===== src/rtl/fa_bist_pkg.sv =====
// fa_bist_pkg: shared state encoding and vector constants for the full-adder self-test
package fa_bist_pkg;
  localparam int VEC_W = 3;
  localparam int NUM_VECS = 8;
  localparam logic [VEC_W-1:0] LAST_VEC = VEC_W'(NUM_VECS - 1);
  typedef enum logic [2:0] {
    IDLE  = 3'd0,
    DRIVE = 3'd1,
    WAIT  = 3'd2,
    CHECK = 3'd3,
    DONE  = 3'd4
  } state_t;
endpackage


===== src/rtl/fa_ref_model.sv =====
// fa_ref_model: combinational golden full adder, {A,B,C} -> expected sum and carry
module fa_ref_model
  import fa_bist_pkg::*;
(
  input  logic [VEC_W-1:0] vec,
  output logic             exp_f,
  output logic             exp_ci
);
  // sum is the parity of the inputs; carry is the majority
  always_comb begin
    exp_f  = ^vec;
    exp_ci = (vec[2] & vec[1]) | (vec[2] & vec[0]) | (vec[1] & vec[0]);
  end
endmodule


===== src/rtl/full_adder_bist.sv =====
// full_adder_bist: exhaustive self-test engine driving and checking a 1-bit full adder
module full_adder_bist
  import fa_bist_pkg::*;
#(
  parameter int SETTLE_CYCLES = 2
) (
  input  logic       clk,
  input  logic       rst_n,
  input  logic       start,
  output logic       dut_a,
  output logic       dut_b,
  output logic       dut_c,
  input  logic       dut_f,
  input  logic       dut_ci,
  output logic       busy,
  output logic       done,
  output logic       pass,
  output logic [3:0] err_count,
  output logic       fail_valid,
  output logic [2:0] first_fail_vec
);
  state_t state_q, state_d;
  logic [VEC_W-1:0] vec_q, vec_d;
  logic [3:0] cnt_q, cnt_d;
  logic [3:0] err_q, err_d;
  logic fv_q, fv_d;
  logic [VEC_W-1:0] ffv_q, ffv_d;
  logic done_q, done_d;
  logic pass_q, pass_d;
  logic busy_q, busy_d;
  logic exp_f, exp_ci, mismatch;

  fa_ref_model u_ref (
    .vec   (vec_q),
    .exp_f (exp_f),
    .exp_ci(exp_ci)
  );

  assign mismatch = (dut_f != exp_f) | (dut_ci != exp_ci);
  assign {dut_a, dut_b, dut_c} = vec_q;
  assign busy = busy_q;
  assign done = done_q;
  assign pass = pass_q;
  assign err_count = err_q;
  assign fail_valid = fv_q;
  assign first_fail_vec = ffv_q;

  // sequencing: apply vector, let the adder settle, check, advance; results held in DONE
  always_comb begin
    state_d = state_q;
    vec_d   = vec_q;
    cnt_d   = cnt_q;
    err_d   = err_q;
    fv_d    = fv_q;
    ffv_d   = ffv_q;
    done_d  = done_q;
    pass_d  = pass_q;
    busy_d  = busy_q;
    case (state_q)
      IDLE, DONE: if (start) begin
        state_d = DRIVE;
        vec_d   = '0;
        err_d   = '0;
        fv_d    = 1'b0;
        ffv_d   = '0;
        done_d  = 1'b0;
        pass_d  = 1'b0;
        busy_d  = 1'b1;
      end
      DRIVE: begin
        cnt_d   = 4'(SETTLE_CYCLES - 1);
        state_d = WAIT;
      end
      WAIT: begin
        cnt_d   = (cnt_q == '0) ? cnt_q : cnt_q - 4'd1;
        state_d = (cnt_q == '0) ? CHECK : WAIT;
      end
      CHECK: begin
        err_d = mismatch ? err_q + 4'd1 : err_q;
        fv_d  = fv_q | mismatch;
        ffv_d = (mismatch && !fv_q) ? vec_q : ffv_q;
        if (vec_q == LAST_VEC) begin
          state_d = DONE;
          done_d  = 1'b1;
          busy_d  = 1'b0;
          pass_d  = (err_q == '0) && !mismatch;
        end else begin
          state_d = DRIVE;
          vec_d   = vec_q + 1'b1;
        end
      end
      default: state_d = IDLE;
    endcase
  end

  // state and result registers; reset aborts any run in progress
  always_ff @(posedge clk or negedge rst_n) begin
    if (!rst_n) begin
      state_q <= IDLE;
      vec_q   <= '0;
      cnt_q   <= '0;
      err_q   <= '0;
      fv_q    <= 1'b0;
      ffv_q   <= '0;
      done_q  <= 1'b0;
      pass_q  <= 1'b0;
      busy_q  <= 1'b0;
    end else begin
      state_q <= state_d;
      vec_q   <= vec_d;
      cnt_q   <= cnt_d;
      err_q   <= err_d;
      fv_q    <= fv_d;
      ffv_q   <= ffv_d;
      done_q  <= done_d;
      pass_q  <= pass_d;
      busy_q  <= busy_d;
    end
  end
endmodule


===== config.mk =====
export PLATFORM = asap7
export DESIGN_NAME = full_adder_bist
export DESIGN_NICKNAME = d
export VERILOG_FILES = /design/src/rtl/fa_bist_pkg.sv /design/src/rtl/fa_ref_model.sv /design/src/rtl/full_adder_bist.sv
export SDC_FILE = /design/constraint.sdc
export NUM_CORES = 1
export LEC_CHECK = 0
export ABC_AREA = 1
export BUFFER_PORTS_ARGS = -buffer_cell BUFx2_ASAP7_75t_R
export CAP_MARGIN = 5
export CORE_ASPECT_RATIO = 1.25
export CORE_MARGIN = 1
export CORE_UTILIZATION = 48
export CORNER = BC
export DETAILED_ROUTE_END_ITERATION = 10
export PLACE_DENSITY = 0.68
export SLEW_MARGIN = 0
export SYNTH_ARGS = -nofsm -noshare
export SYNTH_HDL_FRONTEND = slang
export SYNTH_HIERARCHICAL = 1
export SYNTH_MINIMUM_KEEP_SIZE = 0
export SYNTH_SLANG_ARGS = --single-unit

===== constraint.sdc =====
# times in ps, capacitances in fF
create_clock -name clk -period 317 [get_ports clk]
set_input_delay 31.7 -clock clk [delete_from_list [all_inputs] [get_ports clk]]
set_output_delay 31.7 -clock clk [all_outputs]
set_load 0.5 [all_outputs]

==> results of run 1 <==
## path summary, 6_finish.rpt
check	from	to	slack [ps]	depth (start not counted)
min reg2reg	cnt_q[3]$_DFFE_PN0P_	cnt_q[3]$_DFFE_PN0P_	39	1
max	vec_q[0]$_DFFE_PN0P_	first_fail_vec[0]$_DFFE_PN0P_	47	8
max reg2reg	vec_q[0]$_DFFE_PN0P_	first_fail_vec[0]$_DFFE_PN0P_	47	8
min	rst_n	err_count[1]$_DFFE_PN0P_	2	1
min in group clk	start	state_q[0]$_DFFE_PN0P_	12	3
max in group asynchronous	rst_n	err_count[2]$_DFFE_PN0P_	298	1
## stage by stage
step           instances  utilization  hold WS (ps)
3_5_place_dp         229        0.579          38.7
6_report             233        0.587          1.82
5_1_grt              233        0.587          1.03
3_3_place_gp         229        0.579          39.2
4_1_cts              233        0.587          3.02
2_1_floorplan        162            -          14.8
## flip-flops by register name, summed over array words and instances, names as in the netlist
register / count
vec_q: 3
done: 1
cnt_q: 4
busy: 1
err_count: 4
pass: 1
first_fail_vec: 3
fail_valid: 1
state_q: 3
## power groups by stage
stage               clock (µW)  sequential [µW]  combinational [µW]
global route              50.7              183                 367
CTS                       48.4              181                 354
global placement             0              182                 348
floorplan                    0              174                 325
detailed placement           0              184                 353
finish                    47.3              180                 351
## synthesized netlist by cell type, types with 2 or more instances
library cell	n	area share
NAND2x1	28	0.12
DFFASRHQNx1	21	0.40
INVx1	20	0.044
OAI21x1	15	0.089
NOR2x1	11	0.049
AO21x1	9	0.040
AND3x1	4	0.018
XNOR2x2	4	0.033
AOI21x1	3	0.018
INVx3	3	0.011
NAND3x1	3	0.024
BUFx3	2	0.0089
NAND2x2	2	0.015
NOR2x2	2	0.015
OA21x2	2	0.010
XOR2x2	2	0.016
## metal layers
layer	track usage	share of wire	wire length [µm]
M2	0.118	0.35	113
M3	0.126	0.55	177
M4	0.0160	0.053	17
M5	0.0235	0.038	12
M6	0	0	0
M7	0	0	0
## layout make-up
cell class,instances,share of cell area
timing repair buffer,18,0.0562
tap,52,0.0649
inverter,25,0.0537
multi-input combinational,92,0.433
tie,21,0.0393
clock buffer,4,0.0125
sequential,21,0.341
## cell families (layout without fill, tap and decap cells)
group,Yosys count,count (layout),share of synthesized area
DFF,21,21,0.404
xor gates and xnor gates,6,6,0.0489
AOI/OAI and AO/OA,30,30,0.164
other,1,21,0.00222
adders and majority gates,1,1,0.0104
buffers and inverters,28,47,0.0800
and+or+nand+nor,55,55,0.290
==> results.py, run 1 <==
metrics = {
    "timing": {
        "worstMarginPinSlew_ps": 92.9,
        "setup-tns-final_ps": 0,
        "finalHoldViolations": 0,
        "slew-limit-headroom": 0.710,
        "rsz0062_at_grt": "no",
        "layout_min_cycle_time_ps": 270,
        "slew_viol_final": 0,
        "final.setup.worst_slack_ps": 47.5,
        "clock_skew_ps": 2.59,
        "setup_viol": 0,
        "fmax_mhz": 3710,
        "period_share": 0.850,
    },
    "grt": {
        "grt_util_all_layers": 0.0586,
        "overflow": 0,
        "grt_pass1_wl_um": 540,
        "first_global_vias": 1257,
        "grt_max_degree": 22,
    },
    "floorplanning": {
        "rows": 26,
        "fp.dieH_um": 9.16,
        "core-area_um2": 39.8,
        "dieWidth_um": 7.73,
        "io_pins": 19,
        "die_area_um2": 70.8,
        "initial_core_util": 0.495,
    },
    "setup_path": {
        "path_cells": "INVx1 -> FAx1 -> INVx3 -> XNOR2x2 -> NAND2x1 -> AOI21x1 -> OAI21x1 -> NAND2x1",
        "cpMostUsedCell": "NAND2x1",
        "path_max_fanout": 11,
        "cp.arrival_ps": 292,
        "critPathLaunchType": "register",
        "cp_num_buf_inv": 2,
        "crit_path_top_delay_cell": "DFFASRHQNx1",
        "cp.required_ps": 339,
        "cp-end-kind": "register",
        "cp_top_family": "flip-flops",
        "cpPeakStageDelay_ps": 64,
        "path_class": "register to register",
    },
    "yosys": {
        "netlist_instances": 142,
        "async_flop_share": 1.00,
        "synth.avg_cell_area_um2": 0.139,
        "syn_area_um2": 19.7,
        "ys_seq_area_frac": 0.404,
        "synth_cell_types": 27,
        "synthFlopType": "DFFASRHQNx1",
        "yosysWarningCount": 33,
        "ys_ff_latch": 21,
    },
    "power": {
        "pwr-share-seq": 0.312,
        "p_clk_frac": 0.082,
        "switchingPower_uw": 288,
        "ir_drop_mv": 10.2,
        "finalPower_uw": 579,
        "internal_power_uw": 291,
        "powerDensity_mw_per_mm2": 24800,
        "leakage_uw": 0.0112,
        "sw_frac_of_total": 0.498,
        "power_frac_comb": 0.606,
    },
    "finish": {
        "syn_to_final_growth_pct": 18.7,
        "final_area_um2": 23.4,
        "nFillCells": 223,
        "multi_input_area_um2": 10.1,
        "drive_gt1_frac": 0.232,
        "nNetsFinal": 188,
        "regArea_um2": 7.96,
        "mostFrequentLayoutCell": "NAND2x1",
        "antenna_cells": 0,
        "layout.cells.most_common_list": "28 x NAND2x1, 22 x BUFx2, 21 x DFFASRHQNx1, 21 x TIEHIx1, 20 x INVx1",
    },
    "hold_path": {
        "hold_path.class": "input pin to asynchronous set/reset pin",
    },
    "clocking": {
        "cts.path.max_buffers": 2,
        "cts_buffers": 3,
        "clock_sinks": 21,
        "postCtsSetupBuffers": 0,
        "root_buffer": "BUFx2",
        "clkLatencyLatePin_ps": 35,
        "cts_resized": 0,
        "path_clk_slew_ps": 26,
        "cts_tree": "done",
        "htreeDepth": 1,
        "hold_buffers": 0,
    },
    "drt": {
        "wl_per_cell_um": 1.37,
        "drc": 0,
        "vias": 1263,
        "routed_wl_um": 320,
        "drt_iter0_markers": 7,
        "via_per_inst": 5.42,
        "firstDrtPassIters": 2,
        "final_antenna_net_count": 0,
    },
    "placement": {
        "gp_congestion": 0.495,
        "pre_cts_slack_ps": 54.0,
        "portBuffers": 18,
        "place_area_um2": 23.1,
        "dp_hpwl_um": 263,
    },
    "run_status": {
        "status": "completed",
    },
    "flow_run": {
        "drv_cap": 0,
    },
}
No activity file was read; power rests on OpenSTA's default activity.
==> inputs of run 2 (changes only) <==
BUFFER_PORTS_ARGS = -buffer_cell BUFx3_ASAP7_75t_R   (was -buffer_cell BUFx2_ASAP7_75t_R)
==> run 2 against run 1 <==
Die area did not move. Largest power group unchanged. Critical endpoint unchanged. Non-clock buffer count increased by 1. Largest cell class unchanged. Design area is 1.4% higher. Sequential power about the same. Clock power is 1% higher. Hold slack improved by 6.6 ps. Highest routed layer unchanged. Utilization grew 0.84 points. Cell count up 0.43%.
==> results.py, run 2 (same netlist as run 1, synthesis figures left out) <==
metrics = {
    "floorplanning": {
        "initial_core_util": 0.495,
        "io_pins": 19,
        "core-area_um2": 39.8,
        "fp.dieH_um": 9.16,
        "rows": 26,
        "die_area_um2": 70.8,
        "dieWidth_um": 7.73,
    },
    "finish": {
        "syn_to_final_growth_pct": 20.4,
        "layout.cells.most_common_list": "28 x NAND2x1, 21 x DFFASRHQNx1, 21 x TIEHIx1",
        "fin_util": 0.595,
        "nNetsFinal": 189,
        "final_area_um2": 23.7,
        "mostFrequentLayoutCell": "NAND2x1",
        "nFillCells": 248,
        "drive_gt1_frac": 0.236,
        "antenna_cells": 0,
    },
    "clocking": {
        "cts_buffers": 3,
        "clock_sinks": 21,
        "clkLatencyLatePin_ps": 34,
        "cts.path.max_buffers": 2,
        "path_clk_slew_ps": 26,
        "postCtsSetupBuffers": 0,
        "htreeDepth": 1,
        "cts_tree": "done",
        "root_buffer": "BUFx2",
    },
    "placement": {
        "dp_hpwl_um": 258,
        "portBuffers": 18,
        "place_area_um2": 23.3,
        "gp_congestion": 0.493,
    },
    "setup_path": {
        "crit_path_start": "vec_q[0]$_DFFE_PN0P_",
        "cp.arrival_ps": 290,
        "path_class": "register to register",
        "reg2reg_from": "vec_q[0]$_DFFE_PN0P_",
        "critPathLaunchType": "register",
        "cp.required_ps": 339,
        "cp-end-kind": "register",
        "path_max_fanout": 11,
    },
    "grt": {
        "grt_pass1_wl_um": 527,
        "grt_util_all_layers": 0.0575,
        "first_global_vias": 1251,
        "overflow": 0,
        "grt_max_degree": 22,
    },
    "timing": {
        "fmax_mhz": 3740,
        "rsz0062_at_grt": "no",
        "worstMarginPinSlew_ps": 88.9,
        "slew_viol_final": 0,
        "setup_viol": 0,
        "slew-limit-headroom": 0.722,
        "clock_skew_ps": 2.41,
        "period_share": 0.843,
        "setup-tns-final_ps": 0,
        "layout_min_cycle_time_ps": 267,
        "finalHoldViolations": 0,
    },
    "flow_run": {
        "drv_cap": 0,
    },
    "drt": {
        "final_antenna_net_count": 0,
        "dr_wl_m4_um": 19,
        "wl_per_cell_um": 1.33,
        "vias": 1236,
        "wl_m2_um": 108,
        "drc": 0,
        "via_per_inst": 5.28,
        "drt_iter0_markers": 11,
        "routed_wl_um": 311,
        "firstDrtPassIters": 2,
        "wl_m3_um": 170,
    },
    "power": {
        "leakage_uw": 0.0118,
        "ir_drop_mv": 11.8,
        "powerDensity_mw_per_mm2": 24700,
        "finalPower_uw": 586,
    },
    "hold_path": {
        "hold_path.class": "input pin to asynchronous set/reset pin",
    },
    "run_status": {
        "status": "completed",
    },
}
## run 2: cell types whose count changed in the layout (fill, tap and decap cells not counted), sizes merged
cell,change
BUF,+1
## run 2: repair_timing
action                                 CTS  global route
gates resized for setup                  0             0
hold buffers                             1             0
endpoints found under the hold margin   21             0
## run 2: layout make-up
class	count	area, µm²	area share
inverter	25	1.25	0.0529
tie	21	0.919	0.0388
clock buffer	4	0.292	0.0123
sequential	21	7.96	0.336
tap	52	1.52	0.0640
multi-input combinational	92	10.1	0.426
timing repair buffer	19	1.65	0.0695
## run 2: worst max-delay path, cell delays in order, from the launching register on
cell         delay [ps]
DFFASRHQNx1          65
INVx1                25
FAx1                 50
INVx3                12
XNOR2x2              22
NAND2x1              10
AOI21x1              42
OAI21x1              15
NAND2x1              13
## run 2: stage by stage
stage	worst slack, ps	hold slack [ps]	std cells
after detailed placement	53.1	35.8	229
after global placement	58.5	35.7	229
after CTS	48.7	7.97	234
final	49.8	8.46	234
after floorplan	84.7	14.8	162
after global routing	38.2	7.05	234
## run 2: final timing paths
path | end | slack, ps | cells past startpoint
worst max-delay path | first_fail_vec[0]$_DFFE_PN0P_ | 50 | 8
worst min-delay path | cnt_q[3]$_DFFE_PN0P_ | 8 | 2
worst max register to register | first_fail_vec[0]$_DFFE_PN0P_ | 50 | 8
worst min register to register | cnt_q[3]$_DFFE_PN0P_ | 39 | 1
max in group asynchronous | vec_q[0]$_DFFE_PN0P_ | 296 | 2
min in group clk | state_q[0]$_DFFE_PN0P_ | 10 | 3
## run 2: per-layer routing
layer | track usage | vias up | share of wire
M5 | 0.0252 | 0 | 0.042
M1 | - | 495 | -
M6 | 0 | 0 | 0
M2 | 0.111 | 689 | 0.35
M7 | 0 | - | 0
M4 | 0.0172 | 13 | 0.061
M3 | 0.124 | 39 | 0.55
## run 2: power breakdown
group / internal, µW / leakage [µW] / switching [µW]
Combinational: 152 / 0.00932 / 206
Clock: 16.9 / 0.000174 / 30.9
Sequential: 131 / 0.00226 / 50.3
